`src/rtl/div_scheduler.sv`:
```
`default_nettype none
//============================================================================
// Module   : div_scheduler
// Shared RV32M DIV/DIVU/REM/REMU engine with round-robin requester arbiter.
// Revision : 1.0 - initial release
//============================================================================
module div_scheduler #(
  parameter int XLEN = 32,
  parameter int NREQ = 2,
  parameter int IDW  = 1
) (
  input  logic                 clk,
  input  logic                 reset,
  input  logic [NREQ-1:0]      req_valid,
  output logic [NREQ-1:0]      req_ready,
  input  logic [2*NREQ-1:0]    req_op,
  input  logic [XLEN*NREQ-1:0] req_rs1,
  input  logic [XLEN*NREQ-1:0] req_rs2,
  output logic                 rsp_valid,
  input  logic                 rsp_ready,
  output logic [IDW-1:0]       rsp_id,
  output logic [XLEN-1:0]      rsp_data,
  input  logic                 flush,
  output logic                 busy
);

  localparam int CW = $clog2(XLEN + 1);

  typedef enum logic [2:0] {
    S_IDLE  = 3'd0,
    S_SETUP = 3'd1,
    S_RUN   = 3'd2,
    S_FIXUP = 3'd3,
    S_RESP  = 3'd4
  } state_t;

  state_t          r_state, w_next;
  logic [IDW-1:0]  r_rr, r_id, r_rsp_id, w_grant;
  logic            w_any, w_accept;
  logic [1:0]      r_op, w_op;
  logic [XLEN-1:0] r_rs1, r_rs2, w_rs1, w_rs2;
  logic [XLEN-1:0] r_rem, r_quo, r_div, r_rsp_data;
  logic [CW-1:0]   r_cnt;
  logic            r_neg_q, r_neg_r;
  logic            w_signed, w_div0, w_ovf;
  logic [XLEN-1:0] w_abs1, w_abs2, w_special, w_result, w_rem_sub;
  logic [XLEN:0]   w_rem_sh;
  logic            w_ge;

  // Round-robin search starting at the pointer, wrapping modulo NREQ
  always_comb begin
    w_grant = '0;
    w_any   = 1'b0;
    for (int i = 0; i < NREQ; i++) begin
      if (!w_any && req_valid[(int'(r_rr) + i) % NREQ]) begin
        w_grant = IDW'((int'(r_rr) + i) % NREQ);
        w_any   = 1'b1;
      end
    end
  end

  assign w_accept  = w_any && (r_state == S_IDLE) && !flush && reset;
  assign req_ready = w_accept ? (NREQ'(1) << w_grant) : '0;
  assign w_op      = req_op[int'(w_grant)*2 +: 2];
  assign w_rs1     = req_rs1[int'(w_grant)*XLEN +: XLEN];
  assign w_rs2     = req_rs2[int'(w_grant)*XLEN +: XLEN];

  assign w_signed  = ~r_op[0];
  assign w_abs1    = (w_signed && r_rs1[XLEN-1]) ? (XLEN'(0) - r_rs1) : r_rs1;
  assign w_abs2    = (w_signed && r_rs2[XLEN-1]) ? (XLEN'(0) - r_rs2) : r_rs2;
  assign w_div0    = (r_rs2 == '0);
  assign w_ovf     = w_signed && (r_rs1 == {1'b1, {(XLEN-1){1'b0}}}) && (r_rs2 == '1);

  always_comb begin
    w_special = '0;
    if (w_div0) w_special = r_op[1] ? r_rs1 : '1;
    else        w_special = r_op[1] ? '0 : r_rs1;
  end

  // The shifted partial remainder can exceed XLEN bits, hence the extra MSB
  assign w_rem_sh  = {r_rem, r_quo[XLEN-1]};
  assign w_ge      = (w_rem_sh >= {1'b0, r_div});
  assign w_rem_sub = w_rem_sh[XLEN-1:0] - r_div;

  always_comb begin
    w_result = '0;
    case (r_op)
      2'b00:   w_result = r_neg_q ? (XLEN'(0) - r_quo) : r_quo;
      2'b01:   w_result = r_quo;
      2'b10:   w_result = r_neg_r ? (XLEN'(0) - r_rem) : r_rem;
      default: w_result = r_rem;
    endcase
  end

  always_comb begin
    w_next = r_state;
    case (r_state)
      S_IDLE:  if (w_accept) w_next = S_SETUP;
      S_SETUP: if (flush) w_next = S_IDLE;
               else if (w_div0 || w_ovf) w_next = S_RESP;
               else w_next = S_RUN;
      S_RUN:   if (flush) w_next = S_IDLE;
               else if (r_cnt == CW'(1)) w_next = S_FIXUP;
      S_FIXUP: w_next = flush ? S_IDLE : S_RESP;
      S_RESP:  if (flush || rsp_ready) w_next = S_IDLE;
      default: w_next = S_IDLE;
    endcase
  end

  always_ff @(posedge clk or negedge reset) begin
    if (!reset) r_state <= S_IDLE;
    else        r_state <= w_next;
  end

  always_ff @(posedge clk or negedge reset) begin
    if (!reset) begin
      r_rr       <= '0;
      r_id       <= '0;
      r_op       <= '0;
      r_rs1      <= '0;
      r_rs2      <= '0;
      r_rem      <= '0;
      r_quo      <= '0;
      r_div      <= '0;
      r_cnt      <= '0;
      r_neg_q    <= 1'b0;
      r_neg_r    <= 1'b0;
      r_rsp_id   <= '0;
      r_rsp_data <= '0;
    end else begin
      case (r_state)
        S_IDLE: if (w_accept) begin
          r_op  <= w_op;
          r_rs1 <= w_rs1;
          r_rs2 <= w_rs2;
          r_id  <= w_grant;
          r_rr  <= IDW'((int'(w_grant) + 1) % NREQ);
        end
        S_SETUP: begin
          r_neg_q  <= r_rs1[XLEN-1] ^ r_rs2[XLEN-1];
          r_neg_r  <= r_rs1[XLEN-1];
          r_div    <= w_abs2;
          r_rem    <= '0;
          r_quo    <= w_abs1;
          r_cnt    <= CW'(XLEN);
          r_rsp_id <= r_id;
          if (w_div0 || w_ovf) r_rsp_data <= w_special;
        end
        S_RUN: begin
          r_rem <= w_ge ? w_rem_sub : w_rem_sh[XLEN-1:0];
          r_quo <= {r_quo[XLEN-2:0], w_ge};
          r_cnt <= r_cnt - 1'b1;
        end
        S_FIXUP: r_rsp_data <= w_result;
        default: ;
      endcase
    end
  end

  assign rsp_valid = (r_state == S_RESP);
  assign rsp_id    = r_rsp_id;
  assign rsp_data  = r_rsp_data;
  assign busy      = (r_state != S_IDLE);

endmodule
`default_nettype wire

```
`config.mk`:
```
export PLATFORM = ihp-sg13g2
export DESIGN_NAME = div_scheduler
export DESIGN_NICKNAME = d
export VERILOG_FILES = /design/src/rtl/div_scheduler.sv
export SDC_FILE = /design/constraint.sdc
export NUM_CORES = 1
export LEC_CHECK = 0
export ABC_CLOCK_PERIOD_IN_PS = 3500
export BUFFER_PORTS_ARGS = -buffer_cell sg13g2_buf_4
export CORE_ASPECT_RATIO = 1.2
export CORE_MARGIN = 17
export CORE_UTILIZATION = 50
export CTS_CLUSTER_DIAMETER = 150
export DETAILED_ROUTE_END_ITERATION = 8
export GPL_ROUTABILITY_DRIVEN = 0
export PLACE_DENSITY = 0.7
export SLEW_MARGIN = 30
export SYNTH_ARGS = -nofsm -noshare
export SYNTH_HDL_FRONTEND = slang
export SYNTH_SLANG_ARGS = --single-unit
```
`constraint.sdc`:
```
create_clock -name clk -period 3.5 [get_ports clk]
set_input_delay 0 -clock clk [delete_from_list [all_inputs] [get_ports clk]]
set_output_delay 0 -clock clk [all_outputs]
set_load 0.1 [all_outputs]
```
=== Yosys cells after proc, flatten, opt, wreduce, memory -nomap -nowiden ===
Index checks and enable logic that the tools add are counted.

* Input bits: 138
* Output and inout bits: 37
* Bits in registers: 208
* Word-level logic and storage cells: 98

* $lt $le $gt $ge: 3
* Add/subtract/negate cells: 8
* Multiplexer cells: 32
* Reduce and logical (&&, ||, !) cells: 21
* Shift operators: 4
* Equality and inequality tests: 13
* Bitwise operators: 3

{| class="wikitable"
|+ Operators by type and width
! operator !! count
|-
| two-way mux 32 bit || 9
|-
| case mux 32 bit (2 select lines) || 3
|-
| indexed part select 64 x 7 -> 32 bit || 2
|-
| subtractor 1 x 32 -> 32 bit, first input constant || 4
|-
| case mux 32 bit (3 select lines) || 1
|-
| == test 32 bit, second input constant || 2
|-
| >= comparator 33 x 32 -> 1 bit || 1
|-
| zero test 32 bit || 1
|-
| subtractor 32 bit || 1
|-
| two-way mux 3 bit || 7
|-
| case mux 3 bit (5 select lines) || 1
|-
| case mux 6 bit (2 select lines) || 1
|-
| two-way mux 1 bit || 9
|-
| logical AND 1 bit || 8
|-
| == test 3 x 2 -> 1 bit, second input constant || 2
|-
| == test 6 x 1 -> 1 bit, second input constant || 1
|-
| subtractor 6 x 1 -> 6 bit, second input constant || 1
|-
| inequality test 2 bit, second input constant || 2
|-
| AND reduction 2 bit || 2
|-
| nonzero test 2 bit || 2
|-
| indexed part select 4 x 3 -> 2 bit || 1
|-
| == test 3 x 1 -> 1 bit, second input constant || 1
|-
| == test 3 bit, second input constant || 1
|-
| zero test 3 bit || 1
|-
| 17 further kinds || 20
|}

=== Logic depth before layout (Yosys ltp) ===
Gate-level depths: netlist (run 1).

* Word-level depth: 12
* Mapped depth: 19
* Mapped depth without buffers: 13

=== Worst setup path after synthesis (run 1) ===
No wires, ideal clock.

* Path kind: register to register
* Start point: register r_rs2[1]
* End point: register r_rsp_data[15] (netlist: rsp_data[15])
* Slack: 1.075 ns
* Path buffers: 6
* Arrival time: 2.299 ns
* Period minus slack after synthesis: 2.425 ns
* Cell stages (with the launch flop): 19
* Data required time: 3.374 ns
* Setup time: 0.126 ns
* Cells stage by stage: dfrbpq_1 buf_8 nor4_2 and4_1 buf_8 nand4_1 or4_1 nor4_2 nand4_1 nor2_2 buf_8 nand4_1 buf_4 nor2b_1 o21ai_1 and2_2 buf_16 buf_16 mux2_1

* Word-level cells in the longest chain between the ends: 5
* Elaborated cells between the ends (all ways): 9
* Those cells by class: 2 x eq/ne; 3 x mux; 4 x reduce/logical

{| class="wikitable"
|+ RTL lines
! item !! RTL line !! source
|-
| start: declaration || 41 || <nowiki>logic [XLEN-1:0] r_rs1, r_rs2, w_rs1, w_rs2;</nowiki>
|-
| start signal: assignment || 135 || <nowiki>r_rs2 <= w_rs2;</nowiki>
|-
| == test 32 bit || 72 || <nowiki>assign w_ovf = w_signed && (r_rs1 == {1'b1, {(XLEN-1){1'b0}}}) && (r_rs2 == '1);</nowiki>
|-
| logical AND 1 bit || 72 ||
|-
| logical OR 1 bit || 147 || <nowiki>if (w_div0 || w_ovf) r_rsp_data <= w_special;</nowiki>
|-
| inequality test 2 bit (no line) || - ||
|-
| AND reduction 2 bit (no line) || - ||
|-
| end signal: assignment || 147 ||
|-
| end signal: assignment || 154 || <nowiki>S_FIXUP: r_rsp_data <= w_result;</nowiki>
|-
| end: declaration || 42 || <nowiki>logic [XLEN-1:0] r_rem, r_quo, r_div, r_rsp_data;</nowiki>
|}

Parallel ways exist; a longest one is shown, timed or not. The select of a mux whose other input is x is not followed.
A chain may end at the register's enable or synchronous reset.

=== Worst setup path in the final report (run 1) ===
* Start point: register r_rs1[0]
* End point: register r_rsp_data[11] (netlist: rsp_data[11])

* Word-level cells in the longest chain between the ends: 6

{| class="wikitable"
|+ RTL lines
! item !! RTL line !! source
|-
| start: declaration || 41 ||
|-
| start signal: assignment || 134 || <nowiki>r_rs1 <= w_rs1;</nowiki>
|-
| == test 32 bit || 72 ||
|-
| logical AND 1 bit (2 in a row) || 72 ||
|-
| logical OR 1 bit || 147 ||
|-
| inequality test 2 bit (no line) || - ||
|-
| AND reduction 2 bit (no line) || - ||
|}

No other way between the ends.

==> results of run 1 <==
## power breakdown
group	internal (mW)	switching, mW
clock	1.26	0.689
combinational	1.53	2.15
sequential	4.27	0.679
## through the flow
step | total power, mW | setup slack (ns) | cells
3_5_place_dp | 8.46 | 0.569 | 2051
6_report | 10.6 | 0.560 | 2217
2_1_floorplan | 7.62 | 1.08 | 1963
4_1_cts | 10.6 | 0.567 | 2217
5_1_grt | 11.1 | 0.262 | 2217
3_3_place_gp | 8.39 | 0.661 | 2051
## registers in the layout, indices dropped and copies added (netlist names)
name and flops:
r_div 32, r_quo 32, r_rem 32, r_rs1 32, r_rs2 32, rsp_data 32, r_cnt 6, r_state 3
r_op 2, r_id 1, r_neg_q 1, r_neg_r 1, r_rr 1, rsp_id 1
## critical path, stage by stage, from the launching register on
cell	delay (ns)
dfrbpq_1	0.25
nor4_2	0.21
nand4_1	0.24
nor4_2	0.18
nand4_1	0.24
nand2b_2	0.20
or4_1	0.25
nor3_2	0.10
nor2b_2	0.15
nand2b_2	0.09
o21ai_1	0.14
and2_2	0.21
buf_1	0.18
buf_1	0.21
nor2_1	0.09
a21oi_2	0.06
## cell type report
class	count	share of cell area, %
multi-input cells	1424	44.2
flip-flops and latches	208	31.7
repair buffers	492	18.8
clock buffers	33	4.31
inverters	60	1.01
## path summary, 6_finish.rpt
| kind | start | end | slack, ns | cells after the start |
|---|---|---|---|---|
| worst max-delay path | r_rs1[0] | rsp_data[11] | 0.56 | 15 |
| worst min-delay path | req_op[3] | r_op[1] | 0.02 | 4 |
| worst max register to register | r_rs1[0] | rsp_data[11] | 0.56 | 15 |
| worst min register to register | r_rem[29] | r_rem[29] | 0.28 | 2 |
| max in group asynchronous | reset | r_rem[4] | 1.84 | 7 |
| min in group asynchronous | reset | rsp_data[29] | 0.31 | 2 |
## cells by family (layout without fill, tap and decap cells)
kind of cell / after synthesis / count (layout) / synth area share, %
and+or+nand+nor: 696 / 696 / 22.0
AOI/OAI and AO/OA: 511 / 511 / 18.1
buffers and inverters: 331 / 585 / 10.2
DFF: 208 / 208 / 37.5
xor gates and xnor gates: 171 / 171 / 9.13
muxes: 46 / 46 / 3.07
## Yosys cell counts, types with 18 or more instances
master	n	area (um^2)
nand2b_1	54	490
a21oi_1	195	1770
nand3_1	22	200
nand2_1	202	1470
buf_1	218	1580
inv_1	60	327
nor2_1	171	1240
dfrbpq_1	208	10200
mux2_1	46	835
xor2_1	72	1050
a21oi_2	18	261
o21ai_1	236	2140
xnor2_1	99	1440
nor3_1	39	354
and2_1	62	562
nor2b_1	35	318
a22oi_1	39	423
buf_2	26	236
or2_1	22	200
nand4_1	29	316
## routing by layer
| metal | wire, um | track usage (%) | vias to the layer above |
|---|---|---|---|
| Metal1 | - | - | 7154 |
| Metal2 | 30500 | 27.9 | 6559 |
| Metal3 | 27000 | 17.4 | 486 |
| Metal4 | 3590 | 0.230 | 6 |
| Metal5 | 55 | 0 | - |
==> flow_metrics.tcl, run 1 <==
set metrics [dict create \
    boundaryPins 175 \
    vias 14205 \
    cp.arrival_ns 3.12 \
    fmax_mhz 340 \
    drc 0 \
    synth_area_um2 27200 \
    slew_viol_final 0 \
    grt_start_max_net_pins 9 \
    place.detailed.hpwl_um 48200 \
    cts_buffer_depth 3 \
    ys.flop_type "dfrbpq_1" \
    worstMarginPinSlew_ns 0.392 \
    syn_nets 2101 \
    relSlewSlack_pct 84.4 \
    vias_per_cell 6.41 \
    placement.cell_area_um2 28600 \
    die_y_um 289 \
    post-route-period-util_pct 84.0 \
    ys_seq_area_share_pct 37.5 \
    synth.distinct_cells 37 \
    period_needed_ns 2.94 \
    setup_viol 0 \
    final_hold_viol_count 0 \
    postCtsSetupRepairBufs 0 \
    mostFrequentLayoutCells "236 x o21ai_1, 208 x dfrbpq_1, 202 x nand2_1" \
    io_buffers 174 \
    num-fill-cells 2804 \
    dr.pass1.iters 7 \
    initialDrtViolationCount 1007 \
    drv_fanout 0 \
    crit_path_start_kind "register" \
    area.sequential_um2 10200 \
    design_area_um2 32200 \
    finClkSkew_ns 0.0129 \
    final_common_cell "o21ai_1" \
    fp-row-count 67 \
    antenna_found_initial 0 \
    critical_path.endpoint_type "register" \
    postSynthAreaPerCell_um2 13.8 \
    final_nets 2355 \
    ant_nets 0 \
    wirelength_um 61100 \
    timing.hold.ws_ns 0.0217 \
    p_leak_nw 1590 \
    drive_gt1_share_pct 11.1 \
    crit_fanout 8 \
    initial_core_util_pct 50.6 \
    die_w_um 247 \
    cts_tree "done" \
    antenna_cells 0 \
    powerDensity_nw_per_um2 329 \
    tap_cells 0 \
    setup_tns_ns 0 \
    htreeDepth 2 \
    grt_overflow 0 \
    min-delay-path-class "in2reg" \
    rsz0062_at_grt "no" \
    clock-sinks 208 \
    cts_root_buffer "buf_8" \
    multi_input_area_um2 14200 \
    clkLatencyLatePin_ns 0.31 \
    area_delta_synth_final_pct 18.4 \
    ys.warnings.count 1 \
    required_ns 3.68 \
    die_area_um2 71400 \
    clk_pin_slew_ns 0.03 \
    coreArea_um2 53700 \
    cts-buffers-inserted 31 \
    post_cts_resize_count 0 \
    ys_ff_latch 208 \
    outcome "completed" \
    holdBufCountCts 133 \
    wl_per_cell_um 27.6 \
    irDropWorstVdd_mv 5.68 \
    grt_pass1_wl_um 94500 \
    critPathKind "reg2reg" \
    grt_pass1_vias 13954 \
    grt.total_usage_pct 11.1 \
    utilization_pct 59.9 \
    synthCells 1963 \
    cap_violations 0 \
]
(Power assumes the default switching activity.)
==> run 2: changes to the inputs <==
--- a/config.mk
+++ b/config.mk
@@ -5,7 +5,7 @@
 export SDC_FILE = /design/constraint.sdc
 export NUM_CORES = 1
 export LEC_CHECK = 0
-export ABC_CLOCK_PERIOD_IN_PS = 3500
+export ABC_CLOCK_PERIOD_IN_PS = 2500
 export BUFFER_PORTS_ARGS = -buffer_cell sg13g2_buf_4
 export CORE_ASPECT_RATIO = 1.2
 export CORE_MARGIN = 17
@@ -13,7 +13,7 @@
 export CTS_CLUSTER_DIAMETER = 150
 export DETAILED_ROUTE_END_ITERATION = 8
 export GPL_ROUTABILITY_DRIVEN = 0
-export PLACE_DENSITY = 0.7
+export PLACE_DENSITY = 0.73
 export SLEW_MARGIN = 30
 export SYNTH_ARGS = -nofsm -noshare
 export SYNTH_HDL_FRONTEND = slang
==> constraint.sdc (replaced) <==
create_clock -name clk -period 2.5 [get_ports clk]
set_input_delay 0 -clock clk [delete_from_list [all_inputs] [get_ports clk]]
set_output_delay 0 -clock clk [all_outputs]
set_load 0.1 [all_outputs]
==> run 2 against run 1 <==
Combinational power grew 50%. Utilization up 1.9 points. Clock skew is 0.0018 ns lower. Critical path depth fell by 1. First-iteration DRC count is 20% higher. Register-to-register slack worse by 0.46 ns. Sequential cell count did not move. Non-clock buffer count increased by 100. Sequential share of layout area down 0.97 points. Die area unchanged. Design area grew 3.2%. Critical endpoint is now rsp_data[25].
==> flow_metrics.tcl, run 2 (synthesis gave the netlist of run 1 again) <==
set metrics [dict create \
    grt_start_max_net_pins 9 \
    wl_metal2_um 32400 \
    area_delta_synth_final_pct 22.2 \
    critPathBufInv 1 \
    wl_per_cell_um 27.9 \
    critPathKind "reg2reg" \
    final_nets 2455 \
    cts_root_buffer "buf_8" \
    cts_buffer_depth 3 \
    cap_violations 0 \
    drc 0 \
    dr_wl_metal4_um 4380 \
    holdPathStages 3 \
    tap_cells 0 \
    wirelength_um 64600 \
    cts-buffers-inserted 31 \
    antenna_found_initial 0 \
    top_layer "Metal5" \
    drive_gt1_share_pct 12.3 \
    initialDrtViolationCount 1205 \
    clk_pin_slew_ns 0.03 \
    grt.total_usage_pct 11.7 \
    critical_path.endpoint_type "register" \
    rsz0062_at_grt "yes" \
    cp.arrival_ns 2.57 \
    ff2ff_path_depth 14 \
    die_w_um 247 \
    crit_path_start_kind "register" \
    grt_overflow 0 \
    powerDensity_nw_per_um2 454 \
    relSlewSlack_pct 83.4 \
    slew_viol_final 0 \
    wl_metal3_um 27800 \
    slowest_delay_ns 0.22 \
    holdCritStartpoint "req_valid[0]" \
    coreArea_um2 53700 \
    vias 14906 \
    dr.pass1.iters 4 \
    grt_pass1_vias 14262 \
    irDropWorstVdd_mv 9.75 \
    grt_pass1_wl_um 99000 \
    worstHoldEndpoint "r_state[0]" \
    min-delay-path-class "in2reg" \
    finClkSkew_ns 0.0111 \
    vias_per_cell 6.43 \
    final_hold_viol_count 0 \
    drv_fanout 0 \
    fmax_mhz 417 \
    reg2reg_from "r_rs1[1]" \
    rrSetupSlack_ns 0.10 \
    p_leak_nw 1540 \
    timing.hold.ws_ns 0.0898 \
    cts_tree "done" \
    fin_total_pwr_mw 15.1 \
    crit_chain "nor4_2 -> nand4_1 -> nor4_2 -> nand4_1 -> nand2b_2 -> or4_1 -> nor3_2 -> nor2b_2 -> nand2b_2 -> o21ai_1 -> and2_2 -> buf_8 -> mux2_1 -> o21ai_1" \
    cpMaxStageDelayCell "and2_2" \
    crit_fanout 6 \
    startpoint "r_rs1[1]" \
    die_y_um 289 \
    die_area_um2 71400 \
    fp-row-count 67 \
    clock-sinks 208 \
    htreeDepth 2 \
    utilization_pct 61.8 \
    required_ns 2.68 \
    outcome "completed" \
    reg2reg_to "rsp_data[25]" \
    post-route-period-util_pct 95.8 \
    path_delay_family "simple AND/OR/NAND/NOR gates" \
    io_buffers 174 \
    clkLatencyLatePin_ns 0.31 \
    period_needed_ns 2.40 \
    setup_viol 0 \
    place.detailed.hpwl_um 49400 \
    antenna_cells 0 \
    final_common_cell "buf_1" \
    worstMarginPinSlew_ns 0.416 \
    mostFrequentLayoutCells "251 x buf_1, 236 x o21ai_1, 206 x dfrbpq_1" \
    ant_nets 0 \
    initial_core_util_pct 50.6 \
    boundaryPins 175 \
]
==> run 2: cell types whose count changed in the layout (fill, tap and decap cells not counted), sizes merged <==
cell and delta:
buf +98, dlygate4sd3 +2
==> run 2: layout make-up <==
cell class	instances	area, um^2
clock buffers	33	1390
flip-flops and latches	208	10200
multi-input cells	1424	14300
repair buffers	592	7000
inverters	60	327
fillers	2736	20500
==> run 2: stage by stage <==
stage | instance area (um^2) | setup WS, ns | instances | TNS (ns)
after floorplan | 27200 | 0.0752 | 1963 | 0
after global placement | 29200 | 0.0582 | 2115 | 0
after detailed placement | 29200 | -0.00510 | 2115 | -0.0350
after CTS | 32800 | 0.00175 | 2285 | 0
after global routing | 33200 | -0.0598 | 2317 | -0.614
final | 33200 | 0.104 | 2317 | 0
==> run 2: worst min-delay path: stages <==
cell and delay, ns:
buf_4 0.07, o21ai_1 0.15, a21oi_1 0.10
==> run 2: worst max path at each step <==
stage / end / slack (ns) / depth (start not counted)
final: rsp_data[25] / 0.10 / 14
after global routing: r_rem[22] / -0.06 / 15
after CTS: rsp_data[8] / 0.002 / 15
after detailed placement: rsp_data[29] / -0.005 / 13
after global placement: r_rem[12] / 0.06 / 14
after floorplan: rsp_data[15] / 0.08 / 18
==> run 2: timing repair <==
item,CTS,global route
endpoints found under the hold margin,72,0
setup buffers,2,32
hold buffers,135,0
gates resized for setup,3,23
pin swaps,2,19
cloned,0,0
endpoints found under the setup margin,30,64
==> run 2: routing by layer <==
| metal | track usage [%] | up-vias |
|---|---|---|
| Metal2 | 29.4 | 6912 |
| Metal1 | - | 7375 |
| Metal5 | 0 | - |
| Metal3 | 17.8 | 617 |
| Metal4 | 0.830 | 2 |
==> run 2: power by group <==
part / internal [mW] / switching, mW
logic: 2.27 / 3.25
clock network: 1.76 / 0.970
registers: 5.97 / 0.855
total: 10.0 / 5.08
==> run 3: changes to the inputs <==
--- a/config.mk
+++ b/config.mk
@@ -7,7 +7,6 @@
 export LEC_CHECK = 0
 export ABC_CLOCK_PERIOD_IN_PS = 2500
 export BUFFER_PORTS_ARGS = -buffer_cell sg13g2_buf_4
-export CORE_ASPECT_RATIO = 1.2
 export CORE_MARGIN = 17
 export CORE_UTILIZATION = 50
 export CTS_CLUSTER_DIAMETER = 150
==> run 3 against run 2 <==
Global-route usage grew 0.073 points. Power grew 0.98%. Utilization rose by 0.50 points. Clock-buffer cell count did not move. Non-clock buffer count is 10 higher. First-iteration DRC count is 15% lower. Via count decreased by 0.83%. Worst setup slack worse by 0.035 ns. Critical path type unchanged. Critical endpoint unchanged. Largest cell class unchanged. Highest routed layer unchanged.
==> flow_metrics.tcl, run 3 (synthesis gave the netlist of run 1 again) <==
set metrics [dict create \
    antenna_found_initial 0 \
    io_buffers 174 \
    vias_per_cell 6.35 \
    grt_pass1_wl_um 100000 \
    intPower_mw 10.0 \
    placement.cell_area_um2 29400 \
    critPathKind "reg2reg" \
    wl_per_cell_um 28.4 \
    mostFrequentLayoutCells "259 x buf_1, 236 x o21ai_1, 206 x dfrbpq_1" \
    outcome "completed" \
    final_nets 2465 \
    drv_fanout 0 \
    crit_path_start_kind "register" \
    boundaryPins 175 \
    die_y_um 267 \
    fp-row-count 61 \
    setup_slack_ns 0.0693 \
    num-fill-cells 2697 \
    finClkSkew_ns 0.0123 \
    min-delay-path-class "in2reg" \
    ff2ff_path_depth 17 \
    vias 14782 \
    holdPathStages 3 \
    clk_pin_slew_ns 0.03 \
    cts-buffers-inserted 31 \
    htreeDepth 2 \
    cap_violations 0 \
    initial_core_util_pct 50.6 \
    clockPowerShare_pct 18.0 \
    sw_frac_of_total_pct 34.0 \
    rsz0062_at_grt "yes" \
    p_leak_nw 1530 \
    slew_viol_final 0 \
    grt_start_max_net_pins 9 \
    cts_tree "done" \
    place.detailed.hpwl_um 50300 \
    power_frac_comb_pct 36.9 \
    p_sw_mw 5.18 \
    design_area_um2 33400 \
    period_needed_ns 2.43 \
    fin_total_pwr_mw 15.2 \
    irDropWorstVdd_mv 27.5 \
    tap_cells 0 \
    crit_fanout 8 \
    setup_viol 0 \
    grt.total_usage_pct 11.8 \
    p_seq_share_pct 45.1 \
    wirelength_um 66100 \
    cts_root_buffer "buf_8" \
    layout.cells.non_filler 2327 \
    initialDrtViolationCount 1024 \
    post-route-period-util_pct 97.2 \
    clock-sinks 208 \
    fmax_mhz 411 \
    cts_buffer_depth 3 \
    coreArea_um2 53700 \
    grt_pass1_vias 14544 \
    powerDensity_nw_per_um2 456 \
    area_delta_synth_final_pct 23.1 \
    cp.arrival_ns 2.61 \
    final_common_cell "buf_1" \
    place_ws_ns -0.00501 \
    required_ns 2.68 \
    final_hold_viol_count 0 \
    grt_overflow 0 \
    placed_cells 2139 \
    relSlewSlack_pct 85.2 \
    drive_gt1_share_pct 12.9 \
    worstMarginPinSlew_ns 0.371 \
    critical_path.endpoint_type "register" \
    clkLatencyLatePin_ns 0.31 \
    dr.pass1.iters 4 \
    drc 0 \
    ant_nets 0 \
    antenna_cells 0 \
    die_area_um2 71400 \
    die_w_um 267 \
]
[run 3: what timing repair did]
item	in CTS	in global routing
hold buffers	136	0
hold endpoints to repair	72	0
setup endpoints to repair	1	63
setup buffers	0	21
pin swaps	1	29
resized for setup	0	54
[run 3: worst paths after layout]
path	to	slack (ns)	from
hold reg to reg	r_rem[9]	0.30	r_rem[9]
setup reg to reg	rsp_data[25]	0.07	r_rs2[3]
hold / removal	r_state[0]	0.11	req_valid[0]
max in group asynchronous	r_rs2[14]	0.95	reset
setup / recovery	rsp_data[25]	0.07	r_rs2[3]
min in group asynchronous	rsp_data[17]	0.29	reset
[run 3: power by group through the flow]
stage | Clock (mW) | Combinational (mW) | Sequential (mW)
after global placement | 0 | 5.15 | 6.85
after global routing | 2.86 | 6.08 | 6.99
final | 2.74 | 5.63 | 6.87
after floorplan | 0 | 3.69 | 6.98
after CTS | 2.74 | 5.48 | 6.85
after detailed placement | 0 | 5.25 | 6.88
[run 3: critical path, stage by stage (launching register included)]
cell and delay [ns]:
dfrbpq_2 0.18, nor4_2 0.17, and4_1 0.18, nand4_1 0.11, or4_1 0.24, nor4_2 0.16
nand4_1 0.13, buf_2 0.11, nor2_2 0.07, nand4_1 0.13, buf_2 0.12, nor2b_1 0.07
o21ai_1 0.06, and2_2 0.21, buf_8 0.11, buf_16 0.07, mux2_1 0.15, o21ai_1 0.04
[run 3: layout make-up]
type	instances	area, um^2	share of cell area, %
clock buffer	33	1390	4.15
inverter	60	328	0.982
multi-input combinational	1424	14300	42.9
sequential	208	10200	30.5
timing repair buffer	602	7190	21.5
[run 3: per-layer routing]
metal	track usage (%)	routed length, um
Metal5	0.0429	136
Metal4	0.643	4010
Metal3	19.8	31100
Metal2	27.3	30900
[run 3: through the flow]
step / setup TNS (ns) / hold WS (ns) / utilization [%]
2_1_floorplan: 0 / 0.0528 / -
5_1_grt: -2.16 / 0.110 / 62.3
4_1_cts: 0 / 0.0586 / 61.4
6_report: 0 / 0.111 / 62.3
3_5_place_dp: -0.00668 / 0.156 / 54.7
3_3_place_gp: 0 / 0.156 / 54.7
